[config.mk]
export PLATFORM = ihp-sg13g2
export DESIGN_NAME = uart_rx_frame_parser
export DESIGN_NICKNAME = d
export VERILOG_FILES = /design/src/rtl/uart_rx_frame_parser.sv
export SDC_FILE = /design/constraint.sdc
export NUM_CORES = 1
export LEC_CHECK = 0
export ABC_CLOCK_PERIOD_IN_PS = 2610
export BUFFER_PORTS_ARGS = -buffer_cell sg13g2_buf_4
export CAP_MARGIN = 10
export CORE_AREA = 30 30 159 194
export DETAILED_ROUTE_END_ITERATION = 12
export DIE_AREA = 0 0 189 224
export SETUP_SLACK_MARGIN = 0.5
export SLEW_MARGIN = 5
export SYNTH_ARGS = -nofsm -noshare
export SYNTH_HDL_FRONTEND = slang
export SYNTH_SLANG_ARGS = --single-unit
[constraint.sdc]
create_clock -name sys_clk_i -period 2.61 [get_ports sys_clk_i]
set_input_delay 0.522 -clock sys_clk_i [delete_from_list [all_inputs] [get_ports sys_clk_i]]
set_output_delay 0.522 -clock sys_clk_i [all_outputs]
set_load 0.01 [all_outputs]
[src/rtl/uart_rx_frame_parser.sv]
// Pops bytes from the UART receive FIFO, hunts the two-byte header, then parses length/payload/tail.
// Define UART_FRAME_CHECKSUM_EN to carry and verify a checksum byte between payload and tail.
module uart_rx_frame_parser #(
  parameter logic [7:0]  HEAD_BYTE0     = 8'hEB,
  parameter logic [7:0]  HEAD_BYTE1     = 8'h90,
  parameter logic [7:0]  TAIL_BYTE      = 8'h0D,
  parameter int unsigned MAX_LEN        = 64,
  parameter int unsigned TIMEOUT_CYCLES = 500000
) (
  input  logic       sys_clk_i,
  input  logic       rst_n_i,
  output logic       fifo_rx_rden_o,
  input  logic [7:0] fifo_rx_data_i,
  input  logic       fifo_rx_empty_i,
  input  logic       payload_ready_i,
  output logic       payload_valid_o,
  output logic [7:0] payload_data_o,
  output logic       payload_sop_o,
  output logic       payload_eop_o,
  output logic [7:0] frame_len_o,
  output logic       frame_done_o,
  output logic [2:0] frame_err_o
);

  localparam int unsigned CntW = $clog2(TIMEOUT_CYCLES + 1);
  localparam logic [2:0] ErrOk      = 3'd0;
  localparam logic [2:0] ErrLen     = 3'd1;
  localparam logic [2:0] ErrTail    = 3'd3;
  localparam logic [2:0] ErrTimeout = 3'd4;
`ifdef UART_FRAME_CHECKSUM_EN
  localparam logic [2:0] ErrCsum    = 3'd2;
`endif

  typedef enum logic [2:0] {
    S_IDLE    = 3'd0,
    S_HEAD1   = 3'd1,
    S_LEN     = 3'd2,
    S_PAYLOAD = 3'd3,
    S_TAIL    = 3'd4
`ifdef UART_FRAME_CHECKSUM_EN
    , S_CSUM  = 3'd5
`endif
  } state_e;

  state_e          state_q, state_d;
  logic            strobe_q, strobe_d;
  logic [CntW-1:0] cnt_q, cnt_d;
  logic [7:0]      rem_q, rem_d;
  logic            pv_q, pv_d;
  logic [7:0]      pdata_q, pdata_d;
  logic            sop_q, sop_d;
  logic            eop_q, eop_d;
  logic [7:0]      len_q, len_d;
  logic            done_q, done_d;
  logic [2:0]      err_q, err_d;
`ifdef UART_FRAME_CHECKSUM_EN
  logic [7:0]      csum_q, csum_d;
  logic            csum_ok_q, csum_ok_d;
`endif
  logic            stall;
  logic            expire;
  logic            rden;

  always_comb begin
    state_d  = state_q;
    cnt_d    = cnt_q;
    rem_d    = rem_q;
    pv_d     = 1'b0;
    pdata_d  = pdata_q;
    sop_d    = 1'b0;
    eop_d    = 1'b0;
    len_d    = len_q;
    done_d   = 1'b0;
    err_d    = err_q;
`ifdef UART_FRAME_CHECKSUM_EN
    csum_d    = csum_q;
    csum_ok_d = csum_ok_q;
`endif
    // Backpressure freezes both reading and the inter-byte timer.
    stall  = (state_q == S_PAYLOAD) && !payload_ready_i;
    expire = (state_q != S_IDLE) && !strobe_q && !stall &&
             (cnt_q == CntW'(TIMEOUT_CYCLES - 1));
    rden     = !fifo_rx_empty_i && !strobe_q && !stall && !expire;
    strobe_d = rden;

    if (state_q == S_IDLE || strobe_q) cnt_d = '0;
    else if (!stall)                   cnt_d = cnt_q + CntW'(1);

    if (strobe_q) begin
      unique case (state_q)
        S_IDLE: if (fifo_rx_data_i == HEAD_BYTE0) state_d = S_HEAD1;
        S_HEAD1: begin
          if (fifo_rx_data_i == HEAD_BYTE1)      state_d = S_LEN;
          else if (fifo_rx_data_i != HEAD_BYTE0) state_d = S_IDLE;
        end
        S_LEN: begin
          if (fifo_rx_data_i != 8'd0 && fifo_rx_data_i <= 8'(MAX_LEN)) begin
            len_d   = fifo_rx_data_i;
            rem_d   = fifo_rx_data_i;
`ifdef UART_FRAME_CHECKSUM_EN
            csum_d  = fifo_rx_data_i;
`endif
            state_d = S_PAYLOAD;
          end else begin
            done_d  = 1'b1;
            err_d   = ErrLen;
            state_d = S_IDLE;
          end
        end
        S_PAYLOAD: begin
          pv_d    = 1'b1;
          pdata_d = fifo_rx_data_i;
          sop_d   = (rem_q == len_q);
          eop_d   = (rem_q == 8'd1);
          rem_d   = rem_q - 8'd1;
`ifdef UART_FRAME_CHECKSUM_EN
          csum_d  = csum_q + fifo_rx_data_i;
`endif
          if (rem_q == 8'd1) begin
`ifdef UART_FRAME_CHECKSUM_EN
            state_d = S_CSUM;
`else
            state_d = S_TAIL;
`endif
          end
        end
`ifdef UART_FRAME_CHECKSUM_EN
        S_CSUM: begin
          csum_ok_d = (fifo_rx_data_i == csum_q);
          state_d   = S_TAIL;
        end
`endif
        S_TAIL: begin
          done_d  = 1'b1;
          state_d = S_IDLE;
          if (fifo_rx_data_i != TAIL_BYTE) err_d = ErrTail;
`ifdef UART_FRAME_CHECKSUM_EN
          else if (!csum_ok_q)             err_d = ErrCsum;
`endif
          else                             err_d = ErrOk;
        end
        default: state_d = S_IDLE;
      endcase
    end else if (expire) begin
      done_d  = 1'b1;
      err_d   = ErrTimeout;
      state_d = S_IDLE;
      cnt_d   = '0;
    end
  end

  always_ff @(posedge sys_clk_i or negedge rst_n_i) begin
    if (!rst_n_i) begin
      state_q   <= S_IDLE;
      strobe_q  <= 1'b0;
      cnt_q     <= '0;
      rem_q     <= '0;
      pv_q      <= 1'b0;
      pdata_q   <= '0;
      sop_q     <= 1'b0;
      eop_q     <= 1'b0;
      len_q     <= '0;
      done_q    <= 1'b0;
      err_q     <= '0;
`ifdef UART_FRAME_CHECKSUM_EN
      csum_q    <= '0;
      csum_ok_q <= 1'b0;
`endif
    end else begin
      state_q   <= state_d;
      strobe_q  <= strobe_d;
      cnt_q     <= cnt_d;
      rem_q     <= rem_d;
      pv_q      <= pv_d;
      pdata_q   <= pdata_d;
      sop_q     <= sop_d;
      eop_q     <= eop_d;
      len_q     <= len_d;
      done_q    <= done_d;
      err_q     <= err_d;
`ifdef UART_FRAME_CHECKSUM_EN
      csum_q    <= csum_d;
      csum_ok_q <= csum_ok_d;
`endif
    end
  end

  assign fifo_rx_rden_o  = rden;
  assign payload_valid_o = pv_q;
  assign payload_data_o  = pdata_q;
  assign payload_sop_o   = sop_q;
  assign payload_eop_o   = eop_q;
  assign frame_len_o     = len_q;
  assign frame_done_o    = done_q;
  assign frame_err_o     = err_q;

endmodule

==> results of run 1 <==
## worst register-to-register path, delay by kind of cell (launching register included)
kind | cells | stage delay (ns)
and+or+nand+nor | 4 | 0.61
AOI/OAI and AO/OA | 2 | 0.18
DFF | 1 | 0.26
buffers and inverters | 3 | 0.47
## state kept, by name, indices dropped and copies added (netlist names)
register / count
payload_data_o: 8
payload_sop_o: 1
state_q: 3
cnt_q: 19
payload_valid_o: 1
rem_q: 8
frame_len_o: 8
frame_err_o: 3
payload_eop_o: 1
frame_done_o: 1
strobe_q: 1
## synthesized netlist by cell type (2+ instances only)
master and n:
buf_2 3, inv_1 16, or2_1 3, a22oi_1 8
a21o_1 2, o21ai_1 24, nand3_1 12, and3_1 2
a21oi_1 10, dfrbpq_1 54, buf_4 2, nand2_1 17
nand2b_1 3, buf_1 6, nand4_1 7, and2_1 12
mux2_1 15, xnor2_1 19, nand3b_1 2, or4_1 4
nor2_1 40, buf_8 2, nor2b_1 3, xor2_1 6
nor4_1 3, nor3_1 10
## how the worst max path moves through the flow
stage | to | slack (ns) | startpoint
CTS | fifo_rx_rden_o | 0.61 | state_q[1]
detailed placement | fifo_rx_rden_o | 0.69 | payload_ready_i
finish | fifo_rx_rden_o | 0.70 | payload_ready_i
floorplan | fifo_rx_rden_o | 0.94 | payload_ready_i
global placement | fifo_rx_rden_o | 0.71 | payload_ready_i
global route | fifo_rx_rden_o | 0.60 | payload_ready_i
## logic make-up after synthesis
logic type / share of synthesized area
xor+xnor: 0.0716
buf+inv: 0.0483
simple gates: 0.216
flops: 0.522
mux: 0.0537
compound gates: 0.0887
## area by class of cell
class,instances,area (um^2),share of cell area
clock inverters,2,10.9,0.00187
repair buffers,56,660,0.114
inverters,17,98.0,0.0169
multi-input cells,209,2180,0.376
clock buffers,9,212,0.0366
flip-flops and latches,54,2650,0.455
## metrics by stage
step / power, mW / hold slack, ns / instance area (um^2)
CTS: 1.88 / 0.301 / 5790
floorplan: 1.33 / 0.288 / 5070
global placement: 1.42 / 0.279 / 5560
finish: 1.86 / 0.294 / 5810
global route: 1.92 / 0.323 / 5810
detailed placement: 1.43 / 0.290 / 5560
## report_power, final
part	switching, mW	internal, mW	total [mW]
logic	0.104	0.0922	0.196
registers	0.0352	1.18	1.22
clock network	0.191	0.256	0.448
## layer usage
metal,global-route usage,part of all wire,vias up
Metal1,-,-,1153
Metal2,0.0804,0.56,970
Metal3,0.0483,0.42,43
Metal4,0,0.023,0
Metal5,0,0,-
==> results by group, run 1 <==
Setup path
  – CP Cell Sequence: buf_4 -> nor2b_1 -> a21oi_2 -> nand2_1 -> or2_1 -> o21ai_1 -> a21oi_1 -> buf_4
  – Startpoint types: input pin
  – Most frequent CP cell: buf_4
  – Worst Path Required: 2.09 ns
  – CP delay by family, top: simple AND/OR/NAND/NOR gates
  – Worst r2r src: state_q[1]
  – Worst setup path class: in -> out
  – CP Depth: 8
  – Register-to-register setup slack: 0.97 ns
  – FF-to-FF path depth: 9
  – R2R Path End: rem_q[7]
  – Max incr delay on CP: 0.21 ns
  – Critical path's slowest cell: or2_1
  – Worst Path Max Fanout: 7
  – Endpoint class of the critical path: output pin
  – Bufs and invs on worst path: 2
  – CP arrival: 1.39 ns

Global route
  – Global route total overflow: 0
  – Number of global-route vias before repair: 2159
  – Largest net degree at the start of global routing: 9
  – Antenna violations before repair: 0
  – First-pass GRT wire length: 14900 um
  – GRT Resource Usage Total: 0.0313

Worst hold path
  – Hold Crit Start: frame_err_o[2]
  – Hold path depth: 2
  – Tightest Hold Check Type: reg -> reg
  – Worst Hold Path EP: frame_err_o[2]

Routing
  – Final WL: 9680 um
  – Post-route ant nets: 0
  – Vias: 2166
  – Metal4 routed WL: 225 um
  – Initial drt markers: 86
  – DR WL Metal3: 4070 um
  – Residual DRC: 0
  – Initial DRT Pass Iterations: 4
  – Routed len/inst: 27.9 um
  – Via density: 6.24
  – WL Metal2: 5380 um

Finish
  – Commonest non-fill, non-tap cell in the layout: dfrbpq_1
  – Final non-filler cell total: 347
  – Final Util: 0.278
  – Antenna cells: 0
  – Share of layout cells above drive strength 1: 0.144
  – Layout fillers: 1428
  – # nets final: 359
  – Most frequent cells in the layout: dfrbpq_1, nor2_1, buf_4, o21ai_1, buf_1
  – Area grow syn2layout: 14.5%

Placed design
  – Routability congestion estimate: 0.496
  – Detail Placement HPWL: 7660 um
  – Dpl cells: 333
  – Buffers added on ports: 35
  – Place WS: 0.688 ns

Power and ir drop
  – Pwr per Cell Area: 320 mW/mm^2
  – Max rail drop VDD: 2.03 mV
  – Leakage: 967 nW

STA
  – Fmax: 0.522 GHz
  – Post-route setup TNS: 0 ns
  – Post-route setup slack: 0.696 ns
  – Setup Skew: 0.00325 ns
  – Slew @ Worst Pin: 0.399 ns
  – RSZ-0062 raised after global routing: false
  – Max-slew violations: 0
  – Pins over their fanout limit: 0
  – Part of the cycle the worst path needs: 0.733
  – Endpoints failing hold: 0
  – Relative max-transition margin: 0.841
  – Final Setup Violations: 0
  – Post-layout minimum cycle time: 1.91 ns

Synthesis
  – Syn Std Cell Area: 0.00507 mm^2
  – Post-Syn Area per Cell: 17.3 um^2
  – Cell taking the most area after synthesis: dfrbpq_1
  – Yosys top cell area share: 0.522
  – FF+latch count, synth: 54
  – Syn Nets: 305
  – Distinct cells, synth: 34
  – Synth warn: 1
  – Post-synth top flop: dfrbpq_1
  – Gate Count Post-Synth: 293
  – Sequential-to-total area share from yosys stat: 0.522
  – Dominant cells by area after synthesis: dfrbpq_1, nor2_1, xnor2_1, mux2_1, o21ai_1

CTS
  – CTS buffer count: 9
  – Htree depth: 3
  – CTS Hold Bufs: 0
  – Postcts setup bufs: 0
  – CTS Root Buffer Type: buf_8
  – Skew-Pair Late Insertion Delay: 0.17 ns
  – Clock transition at the registers of the reported paths: 0.03 ns
  – Max clock buf depth: 2
  – CTS resizes: 0
  – CTS tree: done
  – CTS Sinks: 54

Floorplanning
  – Die X: 189 um
  – Starting Density: 0.243
  – Ports: 36
  – Die ar.: 0.0423 mm^2
  – Core ar.: 0.0209 mm^2
  – Row count: 43
  – Tap Cells: 0
  – Die Ht: 224 um

Outcome
  – Outcome: finished, final reports clean

Run
  – Max-Cap Viols: 0
Power figures use the tool's default switching activity.
==> run 2, diff against run 1 <==
--- a/config.mk
+++ b/config.mk
@@ -5,12 +5,13 @@
 export SDC_FILE = /design/constraint.sdc
 export NUM_CORES = 1
 export LEC_CHECK = 0
-export ABC_CLOCK_PERIOD_IN_PS = 2610
+export ABC_AREA = 1
+export ABC_CLOCK_PERIOD_IN_PS = 1900
 export BUFFER_PORTS_ARGS = -buffer_cell sg13g2_buf_4
 export CAP_MARGIN = 10
-export CORE_AREA = 30 30 159 194
+export CORE_AREA = 30 30 156 190
 export DETAILED_ROUTE_END_ITERATION = 12
-export DIE_AREA = 0 0 189 224
+export DIE_AREA = 0 0 186 220
 export SETUP_SLACK_MARGIN = 0.5
 export SLEW_MARGIN = 5
 export SYNTH_ARGS = -nofsm -noshare
==> constraint.sdc (replaced) <==
create_clock -name sys_clk_i -period 1.9 [get_ports sys_clk_i]
set_input_delay 0.38 -clock sys_clk_i [delete_from_list [all_inputs] [get_ports sys_clk_i]]
set_output_delay 0.38 -clock sys_clk_i [all_outputs]
set_load 0.01 [all_outputs]
==> results by group, run 2 <==
Global route
  – Antenna violations before repair: 0
  – Number of global-route vias before repair: 2435
  – GRT Resource Usage Total: 0.0350
  – Largest net degree at the start of global routing: 9
  – First-pass GRT wire length: 16100 um
  – Global route total overflow: 0

Synthesis
  – FF+latch count, synth: 54
  – Cell taking the most area after synthesis: dfrbpq_1
  – Syn Std Cell Area: 0.00485 mm^2
  – Post-synth top flop: dfrbpq_1
  – Yosys top cell area share: 0.545
  – Post-Syn Area per Cell: 15.4 um^2
  – Post-synth top cells: dfrbpq_1, nand2_1, inv_1, nor2_1, o21ai_1
  – Most frequent cell after synthesis: dfrbpq_1
  – Gate Count Post-Synth: 316
  – Syn Nets: 328
  – Dominant cells by area after synthesis: dfrbpq_1, nand2_1, o21ai_1, nor2_1, inv_1
  – Sequential-to-total area share from yosys stat: 0.545
  – Distinct cells, synth: 27
  – Synth warn: 1

Finish
  – Final Util: 0.305
  – Biggest register: cnt_q
  – # nets final: 422
  – Most frequent cells in the layout: dfrbpq_1, buf_1, nand2_1, buf_4, nor2_1
  – Antenna cells: 0
  – Max reg flops: 19
  – Layout fillers: 1358
  – Area grow syn2layout: 25.4%
  – Share of layout cells above drive strength 1: 0.261

Setup path
  – CP arrival: 1.09 ns
  – Worst Path Required: 1.52 ns
  – Bufs and invs on worst path: 3
  – Startpoint types: flip-flop
  – Critical path's slowest cell: dfrbpq_1
  – CP delay by family, top: simple AND/OR/NAND/NOR gates
  – Endpoint class of the critical path: output pin
  – Max incr delay on CP: 0.20 ns
  – Worst Path Max Fanout: 2
  – Worst setup path class: reg -> out
  – CP Cell Sequence: inv_2 -> nor2_2 -> nand3_1 -> nor3_2 -> nand3_1 -> nand2_2 -> nor3_2 -> buf_2 -> buf_8

STA
  – Part of the cycle the worst path needs: 0.772
  – RSZ-0062 raised after global routing: true
  – Fmax: 0.681 GHz
  – Setup Skew: 0.00358 ns
  – Slew @ Worst Pin: 0.245 ns
  – Relative max-transition margin: 0.902
  – Post-layout minimum cycle time: 1.47 ns
  – Final Setup Violations: 0
  – Post-route setup TNS: 0 ns
  – Endpoints failing hold: 0
  – Pins over their fanout limit: 0
  – Max-slew violations: 0

Routing
  – Initial drt markers: 153
  – Vias: 2465
  – Initial DRT Pass Iterations: 4
  – Routed len/inst: 26.2 um
  – Final WL: 10700 um
  – Post-route ant nets: 0
  – Residual DRC: 0
  – Via density: 6.01

Floorplanning
  – Starting Density: 0.243
  – Die X: 186 um
  – Ports: 36
  – Row count: 42
  – Tap Cells: 0
  – Die ar.: 0.0409 mm^2
  – Die Ht: 220 um
  – Core ar.: 0.0200 mm^2

Placed design
  – Routability congestion estimate: 0.491
  – Buffers added on ports: 35
  – Detail Placement HPWL: 8140 um

CTS
  – CTS Root Buffer Type: buf_8
  – Max clock buf depth: 2
  – CTS Sinks: 54
  – CTS buffer count: 9
  – CTS tree: done
  – Htree depth: 3
  – Skew-Pair Late Insertion Delay: 0.17 ns
  – Clock transition at the registers of the reported paths: 0.03 ns
  – CTS Hold Bufs: 0

Run
  – Max-Cap Viols: 0

Power and ir drop
  – Leakage: 891 nW
  – Tot Pwr: 2.35 mW
  – Max rail drop VDD: 19.5 mV
  – Pwr per Cell Area: 387 mW/mm^2

Outcome
  – Outcome: finished, final reports clean

Worst hold path
  – Tightest Hold Check Type: reg -> reg
-- run 2: through the flow --
stage          setup WS [ns]  cell area (um^2)  instances  hold slack (ns)
4_1_cts                0.502              5900        399            0.302
5_1_grt                0.344              6090        410            0.317
6_report               0.432              6090        410            0.295
3_3_place_gp           0.434              5440        362            0.283
3_5_place_dp           0.350              5440        362            0.293
2_1_floorplan          0.658              4850        316            0.275
-- run 2: worst paths after layout --
check                               endpoint  cells after the start  slack, ns      startpoint
min                           frame_err_o[1]                      2       0.29  frame_err_o[1]
min in group asynchronous           strobe_q                      1       0.39         rst_n_i
min reg2reg                   frame_err_o[1]                      2       0.29  frame_err_o[1]
max                           fifo_rx_rden_o                      9       0.43       cnt_q[17]
max in group asynchronous  payload_data_o[0]                      3       0.95         rst_n_i
max reg2reg                         strobe_q                     16       0.44       cnt_q[17]
-- run 2: cell families after synthesis --
logic type             share of synthesized area
multiplexers                             0.00374
AO/OA/AOI/OAI                              0.102
buffers and inverters                     0.0520
flip-flops                                 0.545
AND/OR/NAND/NOR                            0.280
XOR/XNOR                                  0.0179
-- run 2: layer usage --
metal | vias up | wire length (um) | track usage
Metal1 | 1284 | - | -
Metal2 | 1105 | 5880 | 0.0900
Metal3 | 76 | 4490 | 0.0536
Metal4 | 0 | 360 | 0
Metal5 | - | 0 | 0
-- run 2: worst register-to-register path, stage by stage, from the launching register on --
cell and delay, ns:
dfrbpq_1 0.20, inv_2 0.05, nor2_2 0.04, nand3_1 0.10, nor3_2 0.11, nand3_1 0.14
nand2_2 0.07, nor3_2 0.04, buf_1 0.07, buf_1 0.06, buf_1 0.06, buf_2 0.07
buf_1 0.06, buf_2 0.07, buf_1 0.07, buf_1 0.07, buf_1 0.06
-- run 2: power by group --
part | internal [mW] | switching, mW
Sequential | 1.54 | 0.0139
Clock | 0.352 | 0.265
Combinational | 0.0757 | 0.104
-- run 2: area by class of cell --
class                      instances  area [um^2]  share of cell area
clock inverter                     2         10.9             0.00179
inverter                          39          243              0.0399
timing repair buffer              87          916               0.151
clock buffer                       9          212              0.0349
multi-input combinational        219         2040               0.335
sequential                        54         2670               0.438
-- run 2: repair_timing --
item / 4_1_cts / 5_1_grt
setup buffers: 26 / 11
hold endpoints to repair: 0 / 0
gates resized for setup: 14 / 33
setup endpoints to repair: 1 / 25
pin swaps: 6 / 16
